[config.mk]
export PLATFORM = ihp-sg13g2
export DESIGN_NAME = dilithium_op_sequencer
export DESIGN_NICKNAME = d
export VERILOG_FILES = /design/src/rtl/dilithium_op_sequencer.sv
export SDC_FILE = /design/constraint.sdc
export NUM_CORES = 1
export LEC_CHECK = 0
export BUFFER_PORTS_ARGS = -buffer_cell sg13g2_buf_4
export CORE_ASPECT_RATIO = 2
export CORE_UTILIZATION = 40
export DETAILED_ROUTE_END_ITERATION = 8
export PLACE_DENSITY = 0.64
export SLEW_MARGIN = 10
export SYNTH_ARGS = -nofsm -noshare
export SYNTH_HDL_FRONTEND = slang
export SYNTH_SLANG_ARGS = --single-unit
[constraint.sdc]
create_clock -name clk -period 3.35 [get_ports clk]
set_input_delay 0.1675 -clock clk [delete_from_list [all_inputs] [get_ports clk]]
set_output_delay 0.1675 -clock clk [all_outputs]
set_load 0.02 [all_outputs]
[src/rtl/dilithium_op_sequencer.sv]
// Dilithium operation sequencer: issues one core opcode per start, then gates the
// host<->core input and output handshakes to the mode-specific word budgets.
module dilithium_op_sequencer #(
  parameter logic [3:0] OP_KG  = 4'h1,
  parameter logic [3:0] OP_SG  = 4'h2,
  parameter logic [3:0] OP_VF  = 4'h3,
  parameter int         KG_IN  = 8,
  parameter int         KG_OUT = 960,
  parameter int         SG_IN  = 640,
  parameter int         SG_OUT = 605,
  parameter int         VF_IN  = 941,
  parameter int         VF_OUT = 1,
  parameter int         CNT_W  = 16,
  parameter int         WD_W   = 20
) (
  input  logic       clk,
  input  logic       rst_n,
  input  logic       start,
  input  logic [1:0] mode,
  output logic       busy,
  output logic       done,
  output logic       err,
  output logic [3:0] op_out,
  output logic       op_valid_out,
  input  logic       core_op_ready,
  input  logic       host_valid_i,
  output logic       host_ready_o,
  output logic       core_valid_o,
  input  logic       core_ready_i,
  input  logic       core_valid_i,
  output logic       core_ready_o,
  output logic       host_valid_o,
  input  logic       host_ready_i
);

  typedef enum logic [1:0] {
    S_IDLE  = 2'd0,
    S_ISSUE = 2'd1,
    S_RUN   = 2'd2,
    S_DONE  = 2'd3
  } state_t;

  localparam logic [CNT_W-1:0] L_KG_IN  = CNT_W'(KG_IN);
  localparam logic [CNT_W-1:0] L_KG_OUT = CNT_W'(KG_OUT);
  localparam logic [CNT_W-1:0] L_SG_IN  = CNT_W'(SG_IN);
  localparam logic [CNT_W-1:0] L_SG_OUT = CNT_W'(SG_OUT);
  localparam logic [CNT_W-1:0] L_VF_IN  = CNT_W'(VF_IN);
  localparam logic [CNT_W-1:0] L_VF_OUT = CNT_W'(VF_OUT);

  state_t           r_state;
  logic             r_busy;
  logic             r_done;
  logic             r_err;
  logic             r_op_valid;
  logic [3:0]       r_op;
  logic [CNT_W-1:0] r_in_left;
  logic [CNT_W-1:0] r_out_left;
  logic [WD_W-1:0]  r_wd;

  logic             w_mode_ok;
  logic [3:0]       w_ld_op;
  logic [CNT_W-1:0] w_ld_in;
  logic [CNT_W-1:0] w_ld_out;
  logic             w_run;
  logic             w_in_act;
  logic             w_out_act;
  logic             w_in_beat;
  logic             w_out_beat;
  logic [CNT_W-1:0] w_in_next;
  logic [CNT_W-1:0] w_out_next;
  logic             w_wd_clr;
  logic [WD_W-1:0]  w_wd_next;
  logic             w_timeout;

  always_comb begin
    w_mode_ok = 1'b1;
    w_ld_op   = '0;
    w_ld_in   = '0;
    w_ld_out  = '0;
    case (mode)
      2'd0: begin
        w_ld_op  = OP_KG;
        w_ld_in  = L_KG_IN;
        w_ld_out = L_KG_OUT;
      end
      2'd1: begin
        w_ld_op  = OP_SG;
        w_ld_in  = L_SG_IN;
        w_ld_out = L_SG_OUT;
      end
      2'd2: begin
        w_ld_op  = OP_VF;
        w_ld_in  = L_VF_IN;
        w_ld_out = L_VF_OUT;
      end
      default: w_mode_ok = 1'b0;
    endcase
  end

  // Zero-latency gates: an exhausted budget closes its stream in both directions.
  assign w_run     = (r_state == S_RUN);
  assign w_in_act  = w_run && (r_in_left != '0);
  assign w_out_act = w_run && (r_out_left != '0);

  assign core_valid_o = host_valid_i & w_in_act;
  assign host_ready_o = core_ready_i & w_in_act;
  assign host_valid_o = core_valid_i & w_out_act;
  assign core_ready_o = host_ready_i & w_out_act;

  assign w_in_beat  = host_valid_i & core_ready_i & w_in_act;
  assign w_out_beat = core_valid_i & host_ready_i & w_out_act;
  assign w_in_next  = r_in_left - CNT_W'(w_in_beat);
  assign w_out_next = r_out_left - CNT_W'(w_out_beat);

  // The watchdog counts the current cycle too, so an activity cycle leaves it at 1.
  assign w_wd_clr  = w_in_beat | w_out_beat | ((r_state == S_ISSUE) & core_op_ready);
  assign w_wd_next = (w_wd_clr ? '0 : r_wd) + WD_W'(1);
  assign w_timeout = &w_wd_next;

  always_ff @(posedge clk or negedge rst_n) begin
    if (!rst_n) begin
      r_state    <= S_IDLE;
      r_busy     <= 1'b0;
      r_done     <= 1'b0;
      r_err      <= 1'b0;
      r_op_valid <= 1'b0;
      r_op       <= '0;
      r_in_left  <= '0;
      r_out_left <= '0;
      r_wd       <= '0;
    end else begin
      r_done <= 1'b0;
      r_err  <= 1'b0;
      case (r_state)
        S_IDLE: begin
          if (start) begin
            if (w_mode_ok) begin
              r_state    <= S_ISSUE;
              r_busy     <= 1'b1;
              r_op_valid <= 1'b1;
              r_op       <= w_ld_op;
              r_in_left  <= w_ld_in;
              r_out_left <= w_ld_out;
              r_wd       <= '0;
            end else begin
              r_err <= 1'b1;
            end
          end
        end
        S_ISSUE: begin
          r_wd <= w_wd_next;
          if (core_op_ready) begin
            r_op_valid <= 1'b0;
            r_state    <= S_RUN;
          end else if (w_timeout) begin
            r_state    <= S_IDLE;
            r_err      <= 1'b1;
            r_busy     <= 1'b0;
            r_op_valid <= 1'b0;
            r_op       <= '0;
            r_in_left  <= '0;
            r_out_left <= '0;
            r_wd       <= '0;
          end
        end
        S_RUN: begin
          r_in_left  <= w_in_next;
          r_out_left <= w_out_next;
          r_wd       <= w_wd_next;
          // Completion looks at the post-beat counts so done follows the last beat directly.
          if ((w_in_next == '0) && (w_out_next == '0)) begin
            r_state <= S_DONE;
            r_done  <= 1'b1;
          end else if (w_timeout) begin
            r_state    <= S_IDLE;
            r_err      <= 1'b1;
            r_busy     <= 1'b0;
            r_op       <= '0;
            r_in_left  <= '0;
            r_out_left <= '0;
            r_wd       <= '0;
          end
        end
        S_DONE: begin
          r_state <= S_IDLE;
          r_busy  <= 1'b0;
          r_op    <= '0;
          r_wd    <= '0;
        end
        default: r_state <= S_IDLE;
      endcase
    end
  end

  assign busy         = r_busy;
  assign done         = r_done;
  assign err          = r_err;
  assign op_out       = r_op;
  assign op_valid_out = r_op_valid;

endmodule

==> results.ini, run 1 <==
[logic_synthesis]
synth_top_area_share_pct=41.4
synth_xor_area_share_pct=0.817
synth_top_cell_by_area=dfrbpq_1
syn_inst=482
synthesis.area_mm2=0.00711
ys_warn_count=1
synth_seq_cells=60
synth-compound-area-share_pct=18.0
yosysMostFrequentCell=dfrbpq_1
synthMuxAreaShare_pct=1.02
synth_comb_area_leader=simple AND/OR/NAND/NOR gates
synth.avg_cell_area_um2=14.7
synth_cell_types=34
ys.flop_type=dfrbpq_1
yosysSeqAreaShare_pct=41.4
synthTopCellsByArea=dfrbpq_1 41%, o21ai_1 6.6%, a21o_1 5.0%, nand3_1 4.1%, nand2_1 3.9%
synth-simple-area-share_pct=30.6
synthTopCellsByCount=60 x dfrbpq_1, 52 x o21ai_1, 38 x nand2_1, 38 x nor2_1, 32 x nand3_1

[timing]
finalHoldViolCount=0
drv_fanout=1
tightest_slew_ns=0.451
fin_skew_ns=0.00358
rsz0062_at_grt=false
relSlewSlack_pct=82.0
fmax_mhz=419
finalMaxSlewViolations=0
min_period_ns=2.39
setup_viol=0
fin_crit_sh_pct=71.2
setup_tns_ns=0
hold_slack_ns=0.0789

[drt]
ant_nets=0
drt_first_pass_iters=5
via_count=3818
viasPerCell=7.30
wl_per_cell_um=29.8
first_iter_violations=322
drc=0
wl_um=15600

[job]
maxCapViolations=0

[setup_path]
cp_slowest_cell=a21o_1
critPathMaxFanout=8
path_cells=nor4_2 -> nand4_1 -> o21ai_1 -> nand4_1 -> nor4_2 -> a21o_1 -> buf_1 -> buf_1 -> nand4_1 -> nand3_1
end_kind=flip-flop
worst-path-buf-inv=2
critical-path-top-delay-family=simple AND/OR/NAND/NOR gates
timing.critical_path.slowest_cell_delay_ns=0.29
crit_top_cell=nand4_1
r2r.worst_path.cells=10
crit_type=flip-flop to flip-flop
rrSetupSlack_ns=0.96
r2r-end=r_wd[16]$_DFFE_PN0P_
start_kind=flip-flop
r2r-start=r_out_left[4]$_DFFE_PN0P_
worstPathArrival_ns=2.56
worstPathRequired_ns=3.53

[grt]
grt_pass1_vias=3494
grt_pass1_wl_um=24000
antenna_found_initial=1
track_usage_pct=7.71
grt_max_degree=17
grt_overflow_total=0

[cells_and_area]
layout.nets=531
drive_gt1_share_pct=8.22
syn_to_final_growth_pct=12.2
n_antenna_cell=0
nFillCells=1065

[die]
die_area_mm2=0.0289
fp.dieW_um=129
ios=22
start_util_pct=41.0
std_cell_rows=49
num_tap_cells=0
coreArea_mm2=0.0173
die_h_um=224

[clock_network]
clk_latency_ns=0.30
clockBufferDepth=2
cts-hold-fix-buffers=0
ctsResizeCount=0
numCtsBuffers=17
postCtsSetupBuffers=0
cts_max_level=4
cts.sinks=60
cts_tree=done
clk_pin_slew_ns=0.03
cts-root-buf=buf_8

[power_and_ir_drop]
power_density_mw_per_mm2=404
ir_drop_mv=7.29
leakage_uw=0.626

[status]
violations=fanout limit
outcome=finished, violations left

[place]
dp_hpwl_um=12300
gp_congestion=0.477
io_buffers=19

[hold_path]
hold_path_class=input pin to async pin

-- metal layers --
layer	wire (um)	track usage (%)	vias to the layer above	part of all wire, %
Metal1	-	-	1856	-
Metal2	9000	22.6	1767	58
Metal3	5220	9.08	191	33
Metal4	1370	0.369	4	8.8
Metal5	12	0	-	0.077
-- cells by family after synthesis --
kind of cell	Yosys count
AOI/OAI and AO/OA	125
other	1
and+or+nand+nor	228
DFF	60
xor gates and xnor gates	4
muxes	4
buffers and inverters	60
-- cells in the final DEF, fill, tap and decap left out, drive strengths merged --
cell type	instances
xor2	1
nand2	38
or2	4
and2	11
a21oi	31
nand4	23
o21ai	52
or3	6
or4	11
inv	34
dfrbpq	60
nor4	15
buf	66
a21o	28
nand2b	13
tielo	2
nor2b	13
nand3	32
and4	1
mux2	4
nand3b	6
nor2	38
and3	3
a221oi	4
nor3	14
a22oi	10
xnor2	3
-- worst register-to-register path, stage delays in order, from the launching register on --
cell and delay, ns:
dfrbpq_1 0.21, nor4_2 0.22, nand4_1 0.27, o21ai_1 0.25, nand4_1 0.16, nor4_2 0.27, a21o_1 0.29, buf_1 0.19
buf_1 0.19, nand4_1 0.15, nand3_1 0.06
-- worst max path at each step --
stage                           end  slack [ns]  cells past startpoint                 startpoint
6_report       r_wd[16]$_DFFE_PN0P_        0.96                     10  r_out_left[4]$_DFFE_PN0P_
5_1_grt        r_wd[17]$_DFFE_PN0P_        0.76                     10     r_state[1]$_DFFE_PN0P_
4_1_cts        r_wd[16]$_DFFE_PN0P_        0.97                     10  r_out_left[4]$_DFFE_PN0P_
3_5_place_dp   r_wd[16]$_DFFE_PN0P_        0.99                     10  r_out_left[4]$_DFFE_PN0P_
3_3_place_gp   r_wd[18]$_DFFE_PN0P_        1.06                     10   r_in_left[8]$_DFFE_PN0P_
2_1_floorplan   r_wd[7]$_DFFE_PN0P_        1.61                     12   r_in_left[8]$_DFFE_PN0P_
-- state kept, by name, indices dropped and copies added (netlist names) --
signal,count
r_wd,20
r_in_left,16
r_out_left,16
op_out,2
r_state,2
busy,1
done,1
err,1
op_valid_out,1
-- report_power, final --
group          internal (uW)  switching, uW  total [uW]
combinational            327            593         920
clock                    717            274         991
sequential              1200            113        1310
-- final cells by class --
class                           instances  area (um^2)  area share [%]
Timing Repair Buffer                   49          494            6.19
Clock buffer                           17          749            9.40
Inverter                               30          163            2.05
Tie cell                                2         14.5           0.182
Sequential cell                        60         2940            36.9
Multi-Input combinational cell        361         3590            45.0
Clock inverter                          4         21.8           0.273
-- per-stage QoR --
stage                     total power, uW  cells  setup slack [ns]  util [%]  instance area, um^2
after global placement               2220    502              1.06      41.5                 7200
after CTS                            3240    523             0.974      46.0                 7970
after floorplan                      2060    483              1.61         -                 7110
after detailed placement             2230    502             0.992      41.5                 7200
final                                3220    523             0.963      46.0                 7970
after global routing                 3390    523             0.756      46.0                 7970
Power figures use the tool's default switching activity.
==> run 2, diff against run 1 <==
--- a/config.mk
+++ b/config.mk
@@ -9,7 +9,7 @@
 export CORE_ASPECT_RATIO = 2
 export CORE_UTILIZATION = 40
 export DETAILED_ROUTE_END_ITERATION = 8
-export PLACE_DENSITY = 0.64
+export PLACE_DENSITY = 0.66
 export SLEW_MARGIN = 10
 export SYNTH_ARGS = -nofsm -noshare
 export SYNTH_HDL_FRONTEND = slang
==> constraint.sdc (replaced) <==
create_clock -name clk -period 2 [get_ports clk]
set_input_delay 0.1 -clock clk [delete_from_list [all_inputs] [get_ports clk]]
set_output_delay 0.1 -clock clk [all_outputs]
set_load 0.02 [all_outputs]
==> run 2 against run 1 <==
The flow still finishes with violations (fanout limit). Setup slack lost 0.88 ns. Combinational power grew 99%. Core utilization grew 3.3 points. First-iteration DRC count grew 12%. Count of clock-buffer cells in the layout is the same. Sequential cell count is the same. Total power grew 76%. Final area grew 7.2%. Non-clock buffer count grew 60. Clock power grew 69%. Critical endpoint is now r_wd[14]$_DFFE_PN0P_. Critical path type unchanged. Sequential power grew 66%.
==> results.ini, run 2 (synthesis results as in run 1) <==
[die]
die_area_mm2=0.0289  ; unchanged
start_util_pct=41.0  ; unchanged
coreArea_mm2=0.0173  ; unchanged
die_h_um=224  ; unchanged
fp.dieW_um=129  ; unchanged
ios=22  ; unchanged
std_cell_rows=49  ; unchanged
num_tap_cells=0  ; unchanged

[drt]
via_count=4170  ; +9.2%
viasPerCell=7.15  ; -2.0%
drc=0  ; unchanged
dr_wl_metal4_um=1990  ; +45%
wl_per_cell_um=28.4  ; -4.9%
drt_first_pass_iters=5  ; unchanged
first_iter_violations=360  ; +12%
wl_um=16500  ; +6.1%
wl_metal3_um=5370  ; +3.0%
metal2_length_um=9180  ; +2.1%
ant_nets=0  ; unchanged

[clock_network]
cts_max_level=4  ; unchanged
clk_pin_slew_ns=0.03  ; about the same
cts.sinks=60  ; unchanged
cts-root-buf=buf_8
numCtsBuffers=17  ; unchanged
clk_latency_ns=0.30  ; about the same
clockBufferDepth=2  ; unchanged
cts_tree=done

[setup_path]
worstPathRequired_ns=2.17  ; -1.36 ns
timing.critical_path.slowest_cell_delay_ns=0.28  ; about the same
critPathMaxFanout=8  ; unchanged
worst-path-buf-inv=2  ; unchanged
critical-path-top-delay-family=simple AND/OR/NAND/NOR gates
r2r-end=r_wd[14]$_DFFE_PN0P_
crit_type=flip-flop to flip-flop
end_kind=flip-flop
worstPathArrival_ns=2.08  ; -0.48 ns
rrSetupSlack_ns=0.09  ; -0.88 ns
path_cells=nor4_2 -> and4_1 -> a21oi_1 -> nor4_2 -> buf_2 -> a22oi_1 -> a21o_2 -> buf_2 -> nand4_1 -> nand3_1
start_kind=flip-flop
r2r-start=r_out_left[12]$_DFFE_PN0P_
cp_slowest_cell=and4_1
r2r.worst_path.cells=10  ; unchanged

[timing]
fmax_mhz=522  ; +25%
relSlewSlack_pct=84.8  ; +2.8 points
setup_viol=0  ; unchanged
min_period_ns=1.91  ; -0.473 ns
finalHoldViolCount=0  ; unchanged
finalMaxSlewViolations=0  ; unchanged
fin_crit_sh_pct=95.7  ; +24 points
setup_tns_ns=0  ; unchanged
drv_fanout=1  ; unchanged
setup_slack_ns=0.0861  ; -0.877 ns
tightest_slew_ns=0.380  ; -0.0713 ns
fin_skew_ns=0.00632  ; +0.00275 ns

[hold_path]
hold_depth=3
hold_start=core_op_ready
hold_path_class=input pin to flip-flop
hold_end=r_state[1]$_DFFE_PN0P_

[cells_and_area]
layout.nets=591  ; +11%
n_antenna_cell=0  ; unchanged
drive_gt1_share_pct=12.0  ; +3.8 points
largest_reg_flops=20  ; unchanged
most-common-layout-cells=69 x buf_1, 57 x dfrbpq_1, 52 x o21ai_1
regMostFlops=r_wd
syn_to_final_growth_pct=20.2
reg_top3=r_wd: 20 flops, r_in_left: 16 flops, r_out_left: 16 flops
final_common_cell=buf_1

[power_and_ir_drop]
power_density_mw_per_mm2=663  ; +64%
ir_drop_mv=4.45  ; -39%
leakage_uw=0.597  ; -4.6%
power_uw=5670  ; +76%

[grt]
grt_overflow_total=0  ; unchanged
grt_pass1_wl_um=25400  ; +6.0%
grt_max_degree=17  ; unchanged
antenna_found_initial=0  ; -1
grt_pass1_vias=3769  ; +7.9%
track_usage_pct=8.03  ; +0.32 points

[place]
gp_congestion=0.503  ; +5.4%
io_buffers=19  ; unchanged
place_ws_ns=-0.0509  ; -1.04 ns
dp_hpwl_um=13100  ; +6.2%

[status]
outcome=finished, violations left
violations=fanout limit

[job]
maxCapViolations=0  ; unchanged

## run 2: area by class of cell
cell class,count,area (um^2)
multi-input cells,361,3620
clock buffers,17,749
tie cells,2,14.5
inverters,30,163
clock inverters,4,21.8
flip-flops and latches,60,2940
fillers,1030,8790
repair buffers,109,1030
## run 2: timing repair
item,in CTS,in global routing
hold buffers,2,0
endpoints found under the setup margin,37,54
hold endpoints to repair,3,0
gates resized for setup,0,13
setup buffers,3,14
pin swaps,2,10
## run 2: power breakdown
part	internal (uW)	switching [uW]
sequential	2010	161
clock	1200	465
combinational	727	1110
## run 2: metal layers
layer,track usage [%],up-vias,part of all wire [%]
Metal1,-,1987,-
Metal2,23.3,1901,55
Metal3,9.30,282,32
Metal4,0.830,0,12
Metal5,0,-,0
## run 2: stage by stage
stage / utilization, % / instance area, um^2 / cells / hold WS [ns]
finish: 49.3 / 8540 / 583 / 0.0615
CTS: 48.3 / 8370 / 569 / 0.0548
detailed placement: 43.5 / 7540 / 543 / 0.279
floorplan: - / 7110 / 483 / 0.197
global route: 49.3 / 8540 / 583 / 0.0611
global placement: 43.5 / 7540 / 543 / 0.281
## run 2: worst max path at each step
stage | from | endpoint | slack [ns] | cells past startpoint
final | r_out_left[12]$_DFFE_PN0P_ | r_wd[14]$_DFFE_PN0P_ | 0.09 | 10
after CTS | r_wd[6]$_DFFE_PN0P_ | r_wd[15]$_DFFE_PN0P_ | 0.02 | 10
after global routing | r_out_left[12]$_DFFE_PN0P_ | r_wd[4]$_DFFE_PN0P_ | -0.04 | 10
after global placement | r_wd[10]$_DFFE_PN0P_ | r_wd[14]$_DFFE_PN0P_ | -0.006 | 9
after detailed placement | r_wd[10]$_DFFE_PN0P_ | r_wd[14]$_DFFE_PN0P_ | -0.05 | 9
after floorplan | r_in_left[8]$_DFFE_PN0P_ | r_wd[7]$_DFFE_PN0P_ | 0.26 | 12
## run 2: worst min-delay path: stages
cell     delay, ns
buf_4         0.07
nand2_1       0.08
nand2_1       0.06
==> run 3, diff against run 2 <==
--- a/config.mk
+++ b/config.mk
@@ -8,8 +8,9 @@
 export BUFFER_PORTS_ARGS = -buffer_cell sg13g2_buf_4
 export CORE_ASPECT_RATIO = 2
 export CORE_UTILIZATION = 40
+export CTS_CLUSTER_DIAMETER = 80
 export DETAILED_ROUTE_END_ITERATION = 8
-export PLACE_DENSITY = 0.66
+export PLACE_DENSITY = 0.64
 export SLEW_MARGIN = 10
 export SYNTH_ARGS = -nofsm -noshare
 export SYNTH_HDL_FRONTEND = slang
==> constraint.sdc (replaced) <==
create_clock -name clk -period 2.45 [get_ports clk]
set_input_delay 0.1225 -clock clk [delete_from_list [all_inputs] [get_ports clk]]
set_output_delay 0.1225 -clock clk [all_outputs]
set_load 0.02 [all_outputs]
==> run 3 against run 2 <==
The flow still finishes with violations (fanout limit). Critical endpoint is now r_wd[15]$_DFFE_PN0P_. Maximum frequency is 13% lower. Global-route usage fell by 0.37 points. Sequential cell count is the same. Largest power group unchanged. Critical path depth shrank 1. Sequential share of layout area grew 2.2 points. Highest routed layer unchanged.
==> results.ini, run 3 (synthesis results as in run 1) <==
[status]
outcome=finished, violations left
violations=fanout limit

[drt]
wl_um=15400  ; -6.8%
viasPerCell=7.31  ; +2.1%
drt_first_pass_iters=5  ; unchanged
first_iter_violations=295  ; -18%
via_count=3872  ; -7.1%
drc=0  ; unchanged
ant_nets=0  ; unchanged
wl_per_cell_um=29.1  ; +2.5%

[clock_network]
cts_max_level=4  ; unchanged
numCtsBuffers=17  ; unchanged
ctsResizeCount=0  ; unchanged
clk_pin_slew_ns=0.03  ; about the same
cts-hold-fix-buffers=0  ; -2
cts.sinks=60  ; unchanged
clk_latency_ns=0.29  ; about the same
clockBufferDepth=2  ; unchanged
cts_tree=done
postCtsSetupBuffers=0  ; -3
cts-root-buf=buf_8

[power_and_ir_drop]
power_density_mw_per_mm2=550  ; -17%
power_uw=4410  ; -22%
leakage_uw=0.625  ; +4.6%
ir_drop_mv=7.22  ; +62%

[grt]
grt_overflow_total=0  ; unchanged
grt_pass1_vias=3621  ; -3.9%
antenna_found_initial=0  ; unchanged
track_usage_pct=7.66  ; -0.37 points
grt_pass1_wl_um=24200  ; -4.9%
grt_max_degree=17  ; unchanged

[cells_and_area]
n_antenna_cell=0  ; unchanged
reg_top3=r_wd: 20 flops, r_in_left: 16 flops, r_out_left: 16 flops
final_common_cell=dfrbpq_1
nFillCells=1045  ; +1.5%
most-common-layout-cells=60 x dfrbpq_1, 52 x o21ai_1, 38 x nor2_1, 38 x nand2_1, 36 x buf_1
regMostFlops=r_wd
multi_input_comb_area_mm2=0.00359  ; -0.80%
layout.nets=538  ; -9.0%
fin_util_pct=46.3  ; -3.0 points
seq_area_mm2=0.00294  ; -0.18%
largest_reg_flops=20  ; unchanged
drive_gt1_share_pct=8.30  ; -3.7 points
syn_to_final_growth_pct=12.9

[timing]
setup_tns_ns=0  ; unchanged
fin_crit_sh_pct=89.9  ; -5.8 points
setup_slack_ns=0.246  ; +0.160 ns
finalMaxSlewViolations=0  ; unchanged
finalHoldViolCount=0  ; unchanged
fin_skew_ns=0.00782  ; +0.00150 ns
setup_viol=0  ; unchanged
relSlewSlack_pct=84.7  ; -0.12 points
min_period_ns=2.20  ; +0.290 ns
drv_fanout=1  ; unchanged
hold_slack_ns=0.0298  ; -0.0317 ns
tightest_slew_ns=0.383  ; +0.00297 ns
rsz0062_at_grt=false
fmax_mhz=454  ; -13%

[die]
ios=22  ; unchanged
std_cell_rows=49  ; unchanged
coreArea_mm2=0.0173  ; unchanged
start_util_pct=41.0  ; unchanged
fp.dieW_um=129  ; unchanged
die_area_mm2=0.0289  ; unchanged
num_tap_cells=0  ; unchanged
die_h_um=224  ; unchanged

[setup_path]
worstPathArrival_ns=2.38  ; +0.30 ns
start_kind=flip-flop
end_kind=flip-flop
worstPathRequired_ns=2.62  ; +0.45 ns
crit_type=flip-flop to flip-flop
r2r.worst_path.cells=9  ; -1
critPathMaxFanout=8  ; unchanged

[place]
io_buffers=19  ; unchanged
place_ws_ns=0.272  ; +0.323 ns
gp_congestion=0.502  ; -0.18%
dp_hpwl_um=12300  ; -5.7%

[hold_path]
hold_path_class=input pin to async pin

[job]
maxCapViolations=0  ; unchanged

-- run 3: cell types whose count changed in the layout (fill, tap and decap cells not counted), moves of 2 or more --
cell,previous run,this run
buf_1,69,36
buf_2,13,1
buf_4,23,19
dfrbpq_1,57,60
dfrbpq_2,3,0
buf_8,3,1
dlygate4sd3_1,2,0
nor4_1,9,11
nor4_2,6,4
-- run 3: per-layer routing --
metal / routed length (um) / share of wire (%) / track usage [%]
Metal2: 8920 / 58 / 22.2
Metal5: 0 / 0 / 0
Metal3: 5250 / 34 / 9.27
Metal4: 1250 / 8.1 / 0.261
-- run 3: worst paths after layout --
kind / from / slack (ns) / endpoint
max in group asynchronous: rst_n / 1.70 / op_out[1]$_DFFE_PN0P_
max reg2reg: r_out_left[4]$_DFFE_PN0P_ / 0.25 / r_wd[15]$_DFFE_PN0P_
max: r_out_left[4]$_DFFE_PN0P_ / 0.25 / r_wd[15]$_DFFE_PN0P_
min: rst_n / 0.03 / r_out_left[11]$_DFFE_PN0P_
min reg2reg: r_out_left[15]$_DFFE_PN0P_ / 0.28 / r_out_left[15]$_DFFE_PN0P_
min in group clk: start / 0.04 / op_out[0]$_DFFE_PN0P_
-- run 3: final cells by class --
cell class,instances,share of cell area (%)
Multi-Input combinational cell,361,44.7
Sequential cell,60,36.6
Clock buffer,17,9.34
Timing Repair Buffer,56,6.81
Inverter,30,2.04
Clock inverter,4,0.271
Tie cell,2,0.181
-- run 3: power breakdown --
| group | total [uW] | switching (uW) | internal (uW) |
|---|---|---|---|
| Clock | 1340 | 363 | 980 |
| Combinational | 1280 | 818 | 459 |
| Sequential | 1800 | 157 | 1640 |
| Total | 4410 | 1340 | 3080 |
-- run 3: worst max-delay path, stage by stage (launching register included) --
cell      delay [ns]
dfrbpq_1        0.21
nor4_2          0.22
nand4_1         0.28
o21ai_1         0.23
nand4_1         0.17
nor4_2          0.28
a21o_1          0.27
buf_1           0.20
nand4_1         0.16
nand3_1         0.07
-- run 3: metrics by stage --
stage / cell area, um^2 / cells
2_1_floorplan: 7110 / 483
3_3_place_gp: 7250 / 509
3_5_place_dp: 7250 / 509
4_1_cts: 8020 / 530
5_1_grt: 8020 / 530
6_report: 8020 / 530
